===== config.mk =====
export PLATFORM = ihp-sg13g2
export DESIGN_NAME = qe_ctrl
export DESIGN_NICKNAME = d
export VERILOG_FILES = /design/src/rtl/qe_ctrl.sv
export SDC_FILE = /design/constraint.sdc
export NUM_CORES = 1
export LEC_CHECK = 0
export BUFFER_PORTS_ARGS = -buffer_cell sg13g2_buf_4
export CELL_PAD_IN_SITES_DETAIL_PLACEMENT = 1
export CELL_PAD_IN_SITES_GLOBAL_PLACEMENT = 2
export CORE_MARGIN = 25
export CORE_UTILIZATION = 37
export CTS_CLUSTER_DIAMETER = 200
export CTS_CLUSTER_SIZE = 8
export DETAILED_ROUTE_END_ITERATION = 7
export PLACE_DENSITY = 0.83
export SYNTH_ARGS = -nofsm -noshare
export SYNTH_HDL_FRONTEND = slang
export SYNTH_SLANG_ARGS = --single-unit

===== constraint.sdc =====
create_clock -name clk -period 1.3 [get_ports clk]
set_input_delay 0.065 -clock clk [delete_from_list [all_inputs] [get_ports clk]]
set_output_delay 0.065 -clock clk [all_outputs]
set_load 0.02 [all_outputs]

===== src/rtl/qe_ctrl.sv =====
// qe_ctrl: quadrature encoder front end (sync, glitch filter, decode, extension count, snapshots); define QE_X4_EN for x4 decoding
module qe_ctrl #(
  parameter int SYNC_STAGES = 2,
  parameter int FILT_LEN = 3,
  parameter int EXT_W = 12,
  parameter int ERR_LIMIT = 15
) (
  input  logic             clk,
  input  logic             rst,
  input  logic             i_pin,
  input  logic             q_pin,
  input  logic             clr_req,
  input  logic             snap_req,
  input  logic [3:0]       cnt_val,
  input  logic             cnt_c,
  input  logic             cnt_b,
  output logic             i,
  output logic             q,
  output logic             i_r,
  output logic             i_f,
  output logic             q_r,
  output logic             q_f,
  output logic             step,
  output logic             dir,
  output logic             update,
  output logic [EXT_W-1:0] ext,
  output logic [EXT_W+3:0] snap_val,
  output logic             snap_ack,
  output logic             err,
  output logic [3:0]       err_cnt
);
  localparam int RW = $clog2(FILT_LEN + 1);
  localparam logic [3:0] ERR_MAX = 4'(ERR_LIMIT > 15 ? 15 : ERR_LIMIT);
  typedef enum logic [1:0] {INIT, RUN, CLR} state_t;
  state_t state_q, state_d;
  logic [SYNC_STAGES-1:0] si_q, si_d, sq_q, sq_d;
  logic [1:0] s, samp_q, samp_d, filt_q, filt_d, prev_q, prev_d, chg;
  logic [1:0][RW-1:0] run_q, run_d;
  logic [3:0] edge_q, edge_d, err_cnt_q, err_cnt_d;
  logic step_q, step_d, dir_q, dir_d, err_q, err_d, snap_ack_q, snap_ack_d;
  logic snap_pend_q, snap_pend_d, clr_pend_q, clr_pend_d;
  logic [EXT_W-1:0] ext_q, ext_d;
  logic [EXT_W+3:0] snap_val_q, snap_val_d;
  logic run_st, service, go_clr, dec, up, illegal;
  always_comb begin
    si_d = {si_q[SYNC_STAGES-2:0], i_pin};
    sq_d = {sq_q[SYNC_STAGES-2:0], q_pin};
    s = {si_q[SYNC_STAGES-1], sq_q[SYNC_STAGES-1]};
    samp_d = s;
    run_d = run_q;
    filt_d = filt_q;
    for (int c = 0; c < 2; c++) begin
      run_d[c] = s[c] != samp_q[c] ? RW'(1) : run_q[c] == RW'(FILT_LEN) ? run_q[c] : run_q[c] + RW'(1);
      filt_d[c] = run_d[c] == RW'(FILT_LEN) ? s[c] : filt_q[c];
    end
    run_st = state_q == RUN;
    service = run_st & snap_pend_q & ~step_q;
    go_clr = run_st & clr_pend_q & ~snap_pend_q;
    dec = run_st & ~go_clr;
    chg = prev_q ^ filt_q;
    edge_d = dec & (^chg) ? {chg[1] & filt_q[1], chg[1] & ~filt_q[1], chg[0] & filt_q[0], chg[0] & ~filt_q[0]} : 4'b0;
    illegal = dec & (&chg);
    up = edge_d[3] & ~filt_q[0] | edge_d[2] & filt_q[0] | edge_d[1] & filt_q[1] | edge_d[0] & ~filt_q[1];
`ifdef QE_X4_EN
    step_d = |edge_d;
`else
    step_d = |edge_d[3:2];
`endif
    dir_d = step_d & up;
    ext_d = !run_st ? '0 : cnt_c & ~cnt_b ? ext_q + EXT_W'(1) : cnt_b & ~cnt_c ? ext_q - EXT_W'(1) : ext_q;
    err_d = run_st & (err_q | illegal | cnt_c & cnt_b);
    err_cnt_d = !run_st ? 4'd0 : illegal & err_cnt_q < ERR_MAX ? err_cnt_q + 4'd1 : err_cnt_q;
    snap_pend_d = (snap_pend_q | snap_req) & ~service;
    clr_pend_d = (clr_pend_q | clr_req) & ~go_clr;
    snap_val_d = service ? {ext_q, cnt_val} : snap_val_q;
    snap_ack_d = service;
    prev_d = filt_q;
    state_d = go_clr ? CLR : RUN;
  end
  always_ff @(posedge clk) begin
    si_q <= si_d;
    sq_q <= sq_d;
    if (rst) begin
      state_q <= INIT;
      samp_q <= s;
      filt_q <= s;
      run_q <= '0;
      prev_q <= '0;
      edge_q <= '0;
      step_q <= 1'b0;
      dir_q <= 1'b0;
      ext_q <= '0;
      err_q <= 1'b0;
      err_cnt_q <= '0;
      snap_pend_q <= 1'b0;
      clr_pend_q <= 1'b0;
      snap_val_q <= '0;
      snap_ack_q <= 1'b0;
    end else begin
      state_q <= state_d;
      samp_q <= samp_d;
      filt_q <= filt_d;
      run_q <= run_d;
      prev_q <= prev_d;
      edge_q <= edge_d;
      step_q <= step_d;
      dir_q <= dir_d;
      ext_q <= ext_d;
      err_q <= err_d;
      err_cnt_q <= err_cnt_d;
      snap_pend_q <= snap_pend_d;
      clr_pend_q <= clr_pend_d;
      snap_val_q <= snap_val_d;
      snap_ack_q <= snap_ack_d;
    end
  end
  assign i = filt_q[1] & (state_q != INIT);
  assign q = filt_q[0] & (state_q != INIT);
  assign {i_r, i_f, q_r, q_f} = edge_q;
  assign step = step_q;
  assign dir = dir_q;
  assign update = state_q != RUN;
  assign ext = ext_q;
  assign snap_val = snap_val_q;
  assign snap_ack = snap_ack_q;
  assign err = err_q;
  assign err_cnt = err_cnt_q;
endmodule


======== After elaboration in Yosys (flattened, before gate mapping) ========
Cells that the tools add are included.
storage, ports and cells
  logic and storage cells ................. 94
  memories ................................ 0
  bits of input ports ..................... 12
  RAM bits ................................ 0
  bits in read-only memories .............. 0
  register bits ........................... 58
  bits in latches ......................... 0
operators by class
  $add $sub $neg .......................... 5
  reduce and logical (&&, ||, !) cells .... 8
  shift-type cells ........................ 0
  magnitude comparators ................... 1
  multipliers ............................. 0
  muxes and demuxes ....................... 11
  divide/modulo/power cells ............... 0
  equality and inequality tests ........... 8
  bitwise operators ....................... 42
operators by type and width
  operator               number
  $and 1x1->1            25
  $mux 12                2
  $add 12x1->12 const B  1
  $mux 2                 6
  $sub 12x1->12 const B  1
  $not 1->1              9
  $eq 2x2->1 const B     4
  $reduce_bool 2->1      4
  $or 1x1->1             7
  $add 2x1->2 const B    2
  $add 4x1->4 const B    1
  $lt 4x4->1 const B     1
  $mux 4                 1
  $reduce_or 2->1        2
  $eq 2x1->1 const B     1
  $mux 1                 2
  $ne 1x1->1             2
  $ne 2x1->1 const B     1
  $reduce_and 2->1       1
  $reduce_xor 2->1       1
  $xor 2x2->2            1

======== Depth between registers and ports, before layout ========
Gate-level depths: netlist of the first run.
  depth after elaboration ................. 12
  gate-level depth with buffers ........... 8
  mapped depth without buffers ............ 6

======== Worst setup path before layout of the first run ========
Ideal clock, no wire load.
  path type ............................... reg-to-reg
  start point ............................. register ext_q[3] (netlist: ext[3])
  end point ............................... register ext_q[10] (netlist: ext[10])
  stages on the path, launching flop included .. 6
  path slack .............................. 0.192 ns
  arrival time ............................ 0.982 ns
  data required time ...................... 1.174 ns
  buffers on the path ..................... 0
  period minus slack after synthesis ...... 1.108 ns
  library setup time ...................... 0.126 ns
  cells stage by stage .................... dfrbpq_1 > nand4_1 > nor4_2 > a22oi_1 > or3_1 > a21oi_1
between the ends
  word-level cells in the longest chain between the ends .. 3
  elaborated cells on any way between the ends .. 4
  classes of those cells .................. add/sub (2); mux (2)
RTL lines
  what                    line  source
  start, declared         42    logic [EXT_W-1:0] ext_q, ext_d;
  start signal, assigned  108   ext_q <= ext_d;
  $sub 12x1->12           70    ext_d = !run_st ? '0 : cnt_c & ~cnt_b ? ext_q + EXT_W'(1) : cnt_b & ~cnt_c ? ext_q - EXT_W'(1) : ext_q;
  $mux 12                 70
  $mux 12 (*)             70
Every way passes the cells marked *; elsewhere a longest branch is shown, timed or not. The select of a mux whose other input is x is not followed.
A chain may end at the register's enable or synchronous reset.

======== Final worst setup path of the first run ========
  start point ............................. register state_q[0]
  end point ............................... register snap_val_q[11] (netlist: snap_val[11])
between the ends
  word-level cells in the longest chain between the ends .. 3
RTL lines
  what                      line  source
  start, declared           35    state_t state_q, state_d;
  start signal, assigned    100   state_q <= state_d;
  $eq 2x1->1                56    run_st = state_q == RUN;
  $and 1x1->1 (2 in a row)  57    service = run_st & snap_pend_q & ~step_q;
  end signal, assigned      113   snap_val_q <= snap_val_d;
  end, declared             43    logic [EXT_W+3:0] snap_val_q, snap_val_d;
No other way between the ends.

==> results of run 1 <==
==> report_power, final <==
part           switching, mW  total (mW)  internal (mW)
Sequential            0.0358        2.53           2.49
Clock                  0.522        1.46          0.939
Combinational          0.172       0.329          0.158
Total                  0.730        4.32           3.59
==> worst min path at each step <==
stage / startpoint / end / slack (ns)
after floorplan: i_pin / si_q[0]$_DFF_P_ / 0.1
after global placement: i_pin / si_q[0]$_DFF_P_ / 0.16
after detailed placement: q_pin / sq_q[0]$_DFF_P_ / 0.16
after CTS: cnt_c / ext[9]$_SDFFE_PP0P_ / 0.17
after global routing: q_pin / sq_q[0]$_DFF_P_ / 0.17
final: cnt_c / ext[9]$_SDFFE_PP0P_ / 0.18
==> cells in the final DEF (no fill, tap or decap), types with 2 or more instances in the layout <==
| master | count |
|---|---|
| a21o_1 | 2 |
| a21oi_1 | 13 |
| a22oi_1 | 23 |
| and2_1 | 9 |
| buf_1 | 15 |
| buf_4 | 56 |
| buf_8 | 16 |
| dfrbpq_1 | 58 |
| dlygate4sd3_1 | 11 |
| inv_1 | 33 |
| mux2_1 | 2 |
| nand2_1 | 4 |
| nand2b_1 | 9 |
| nand3_1 | 8 |
| nand4_1 | 3 |
| nor2_1 | 22 |
| nor2b_1 | 10 |
| nor3_1 | 2 |
| nor4_1 | 2 |
| nor4_2 | 2 |
| o21ai_1 | 12 |
| or3_1 | 2 |
| tiehi | 58 |
| xnor2_1 | 7 |
| xor2_1 | 7 |
==> layer usage <==
metal   vias up  global-route usage (%)
Metal5        -                       0
Metal4        0                       0
Metal3        8                    7.58
Metal2      870                    13.4
Metal1     1105                       -
==> cell usage after synthesis, drive strengths merged (3+ instances only) <==
| cell type | n |
|---|---|
| nand3 | 8 |
| nor2b | 11 |
| a22oi | 23 |
| inv | 27 |
| nand2b | 9 |
| nor4 | 4 |
| dfrbpq | 58 |
| nand2 | 4 |
| xor2 | 7 |
| nor2 | 23 |
| nor3 | 3 |
| xnor2 | 7 |
| a21oi | 13 |
| o21ai | 12 |
| nand4 | 3 |
| buf | 6 |
| and2 | 10 |
==> area by class of cell <==
type,count,area [µm²]
Inverter,27,147
Clock buffer,17,392
Multi-Input combinational cell,148,1510
Timing Repair Buffer,81,1090
Clock inverter,6,32.7
Tie cell,58,421
Fill cell,798,5670
Sequential cell,58,2840
==> sequential cells by signal, indices dropped and copies added, names as in the netlist, 2 cells and up <==
register / flops
state_q: 2
prev_q: 2
sq_q: 2
snap_val: 16
samp_q: 2
filt_q: 2
err_cnt: 4
edge_q: 4
si_q: 2
run_q: 4
ext: 12
==> what timing repair did <==
action | in CTS | in global routing
hold buffers | 11 | 0
endpoints found under the setup margin | 0 | 7
setup buffers | 0 | 0
gates resized for setup | 0 | 1
endpoints found under the hold margin | 12 | 0
==> logic make-up after synthesis <==
family | after synthesis | synth area share [%]
AO/OA/AOI/OAI | 50 | 11.0
XOR/XNOR | 14 | 4.45
buffers and inverters | 33 | 4.57
flip-flops | 58 | 62.2
multiplexers | 2 | 0.794
other | 1 | 0.159
AND/OR/NAND/NOR | 82 | 16.8
==> worst max-delay path, stage by stage, from the launching register on <==
cell and delay (ns):
dfrbpq_1 0.18, nor2b_2 0.14, inv_1 0.07, nor2_2 0.10, and2_2 0.20, buf_1 0.19
a22oi_1 0.10, inv_1 0.04
==> per-stage QoR <==
step	setup WS (ns)	cells	power, mW	utilization [%]	area (µm²)
finish	0.154	395	4.32	53.2	6430
global route	0.0165	395	4.50	53.2	6430
CTS	0.0631	395	4.36	53.1	6430
detailed placement	0.0827	361	2.86	48.2	5830
global placement	0.125	361	2.85	48.2	5830
floorplan	0.192	297	2.73	-	4980
==> summary.md, run 1 <==
| Metric | Value |
|---|---|
| Synth area leader | dfrbpq_1 |
| RR Startpoint | state_q[0]$_SDFF_PP0_ |
| Static Leak | 363 nW |
| Peak VDD IR | 7.43 mV |
| Worst reg2reg path depth | 7 |
| Vias | 1,983 |
| Max_cap viols | 0 |
| Clock Latency Late Sink | 0.33 ns |
| Post-detailed-route count of antenna-violating nets | 0 |
| #FFs+latches synth | 58 |
| Antenna violations before repair | 0 |
| Max layer used | Metal4 |
| Critical path arrival | 1.36 ns |
| Die H | 161 µm |
| Worst-margin pin slew | 0.418 ns |
| Critical path class | reg2reg |
| Reg2Reg Capture Point | snap_val[11]$_SDFFE_PP0P_ |
| DIE WIDTH | 161 µm |
| CTS root buffer | buf_4 |
| Final setup TNS | 0 ns |
| CP Data Required Time | 1.51 ns |
| Fin Hold WS | 0.182 ns |
| Upper clock frequency limit | 0.872 GHz |
| Routed wire per std cell | 22.8 µm |
| TritonCTS clock tree | done |
| Sequential-to-total area share from yosys stat | 62.2% |
| Ports | 55 |
| Library cells used by synthesis | 32 |
| Final Hold Fails | 0 |
| First-pass GRT wire length | 14.3 mm |
| DR iter-0 viols | 83 |
| Routed vias/inst | 5.02 |
| Area share of the largest cell type after synthesis | 62.2% |
| Pin count of the biggest net entering global routing | 17 |
| Status | finished with violations |
| Launch point of the worst path | state_q[0]$_SDFF_PP0_ |
| WL final | 9.00 mm |
| Worst setup endpoint | snap_val[11]$_SDFFE_PP0P_ |
| Power Density | 671 nW/µm² |
| Hold Path Stages | 6 |
| Worst Setup End Kind | register |
| GP Congestion | 0.496 |
| Clock slew at reported path FFs | 0.03 ns |
| Fin crit share | 88.2% |
| Synth Area per Inst | 19.0 µm² |
| CTS Buf Count | 17 |
| Synth warn | 1 |
| Port bufs | 54 |
| Final setup fails | 0 |
| Full die area | 26,000 µm² |
| CTS Buffer Depth | 2 |
| Htree depth | 4 |
| Mapped Area | 4570 µm² |
| Synth Flop Type | dfrbpq_1 |
| Top cells by area, synth | dfrbpq_1 62%, a22oi_1 5.5%, nor2_1 3.5%, inv_1 3.2%, a21oi_1 2.6% |
| CTS sink count | 58 |
| FP Rows | 29 |
| Routed length on Metal2 | 5.14 mm |
| Area delta synth->final | 40.8% |
| Worst-path maximum fanout | 8 |
| Register-to-register setup slack | 0.15 ns |
| Core area | 12,100 µm² |
| Antenna diodes | 0 |
| Nets | 403 |
| DRT Pass-1 Iters | 4 |
| Synth Instances | 240 |
| WL Metal4 | 16 µm |
| Relative slew slack | 83.3% |
| Initial Util | 37.8% |
| Hpwl dp | 7.07 mm |
| Total grt overflow | 0 |
| GRT Total Usage | 5.08% |
| Metal3 routed WL | 3.84 mm |
| DRC violation count after routing | 0 |
| Tmin final | 1.15 ns |
| Failing checks | max-fanout violations |
| Pins over their slew limit | 0 |
| Hold crit path type | in2reg |
| Tap cells | 0 |
| Vias in the first global route | 2,128 |
| Ratio of cells with drive above 1 in the final layout | 19.7% |
| Critical Path Source Type | register |
| Pins over their fanout limit | 1 |
| Clock Skew | 0.00495 ns |
| RSZ-0062 raised after global routing | no |
Note: power is estimated with default switching activity, not from simulation.
==> inputs of run 2 (changes only) <==
- CORE_ASPECT_RATIO: default -> 1.5
==> summary.md, run 2 (synthesized netlist as in run 1, its figures left out) <==
| Metric | Value |
|---|---|
| Max layer used | Metal5 |
| Most frequent cells in the layout | 58 x dfrbpq_1, 58 x tiehi, 55 x buf_4, 33 x inv_1, 23 x a22oi_1 |
| CP Data Required Time | 1.51 ns |
| Critical path arrival | 1.34 ns |
| CTS root buffer | buf_4 |
| Area taken by multi-input logic gates | 1510 µm² |
| TritonCTS clock tree | done |
| Post-Layout Cell Count | 392 |
| CTS Buffer Depth | 2 |
| Nets | 400 |
| Total grt overflow | 0 |
| RR Startpoint | ext[2]$_SDFFE_PP0P_ |
| Failing checks | max-fanout violations |
| Clk network pwr share | 34.0% |
| Reg2Reg Capture Point | ext[8]$_SDFFE_PP0P_ |
| Full die area | 26,200 µm² |
| CTS sink count | 58 |
| Htree depth | 4 |
| Ratio of cells with drive above 1 in the final layout | 20.2% |
| DRT Pass-1 Iters | 4 |
| Hold crit path type | in2reg |
| DRC violation count after routing | 0 |
| Tap cells | 0 |
| Worst-margin pin slew | 0.276 ns |
| Setup WS post-layout | 0.171 ns |
| Clock Skew | 0.00347 ns |
| Relative slew slack | 89.0% |
| RSZ-0062 raised after global routing | no |
| Vias | 1,977 |
| Routed wire per std cell | 24.3 µm |
| Overall power | 4.33 mW |
| Port bufs | 54 |
| FF+latch area | 2840 µm² |
| Hold wc startpoint | cnt_c |
| Pin count of the biggest net entering global routing | 17 |
| First-pass GRT wire length | 14.7 mm |
| GRT Total Usage | 5.36% |
| Filler cells | 790 |
| Logic pwr share | 7.5% |
| Power Density | 675 nW/µm² |
| Worst reg2reg path depth | 6 |
| Switching power | 0.741 mW |
| Pins over their fanout limit | 1 |
| Critical path class | reg2reg |
| Status | finished with violations |
| Pins over their slew limit | 0 |
| Worst-path maximum fanout | 6 |
| GP Congestion | 0.503 |
| Hpwl dp | 7.35 mm |
| Pint | 3.59 mW |
| Peak VDD IR | 3.51 mV |
| CTS Buf Count | 17 |
| DR iter-0 viols | 80 |
| Ports | 55 |
| Sw Ratio | 17.1% |
| Dpl cell area | 5800 µm² |
| Clock Latency Late Sink | 0.33 ns |
| Static Leak | 353 nW |
| Largest register FFs | 16 |
| Metal3 routed WL | 3.40 mm |
| Worst slack, placed | 0.177 ns |
| Initial Util | 38.3% |
| Tmin final | 1.13 ns |
| Fin crit share | 86.8% |
| Reg power frac | 58.5% |
| Hold EP | ext[11]$_SDFFE_PP0P_ |
| Max_cap viols | 0 |
| Fin Hold WS | 0.175 ns |
| Area delta synth->final | 40.3% |
| Register-to-register setup slack | 0.17 ns |
| Vias in the first global route | 2,061 |
| Dpl cells | 358 |
| DIE WIDTH | 141 µm |
| Routed vias/inst | 5.04 |
| Final setup TNS | 0 ns |
| Core area | 11,900 µm² |
| Post-detailed-route count of antenna-violating nets | 0 |
| # hold bufs at CTS | 11 |
| Final setup fails | 0 |
| Upper clock frequency limit | 0.886 GHz |
| Cell area after layout | 6410 µm² |
| Utilization after layout | 53.7% |
| WL final | 9.53 mm |
| Die H | 186 µm |
| Antenna diodes | 0 |
| Hold Path Stages | 6 |
| Clock slew at reported path FFs | 0.03 ns |
| Routed length on Metal2 | 5.98 mm |
| FP Rows | 35 |
| Critical Path Source Type | register |
| Worst Setup End Kind | register |
| Antenna violations before repair | 0 |
| CTS-repair resized insts | 0 |
| Final Hold Fails | 0 |
| WL Metal4 | 142 µm |
| Post-CTS Setup Repair Bufs | 0 |
[run 2: cell count changes in the layout (fill, tap and decap cells not counted), sizes merged]
| cell | change |
|---|---|
| buf | -3 |
[run 2: worst max path at each step]
stage | startpoint | end | slack [ns] | depth (start not counted)
2_1_floorplan | ext[3]$_SDFFE_PP0P_ | ext[10]$_SDFFE_PP0P_ | 0.19 | 5
3_3_place_gp | ext[2]$_SDFFE_PP0P_ | ext[8]$_SDFFE_PP0P_ | 0.20 | 6
3_5_place_dp | ext[3]$_SDFFE_PP0P_ | ext[10]$_SDFFE_PP0P_ | 0.18 | 5
4_1_cts | ext[2]$_SDFFE_PP0P_ | ext[8]$_SDFFE_PP0P_ | 0.17 | 6
5_1_grt | ext[4]$_SDFFE_PP0P_ | ext[10]$_SDFFE_PP0P_ | 0.04 | 5
6_report | ext[2]$_SDFFE_PP0P_ | ext[8]$_SDFFE_PP0P_ | 0.17 | 6
[run 2: layer usage]
layer	vias up	global-route usage, %
Metal5	-	0
Metal4	4	0.198
Metal3	22	6.94
Metal2	846	15.4
Metal1	1105	-
[run 2: area by class of cell]
type,count,share of cell area (%)
inverter,27,2.29
clock buffer,17,6.12
clock inverter,6,0.510
tie,58,6.57
timing repair buffer,78,16.6
sequential,58,44.3
multi-input combinational,148,23.6
[run 2: worst max-delay path, stage by stage (launching register included)]
cell and delay [ns]:
dfrbpq_1 0.18, buf_1 0.13, nor3_2 0.20, nand3_1 0.18, mux2_1 0.17, xor2_1 0.10, nor2_1 0.05
[run 2: power by group through the flow]
stage	Sequential (mW)	Clock (mW)	Combinational, mW
finish	2.53	1.47	0.324
global route	2.54	1.60	0.362
CTS	2.53	1.51	0.328
detailed placement	2.56	0	0.304
global placement	2.55	0	0.300
floorplan	2.57	0	0.167
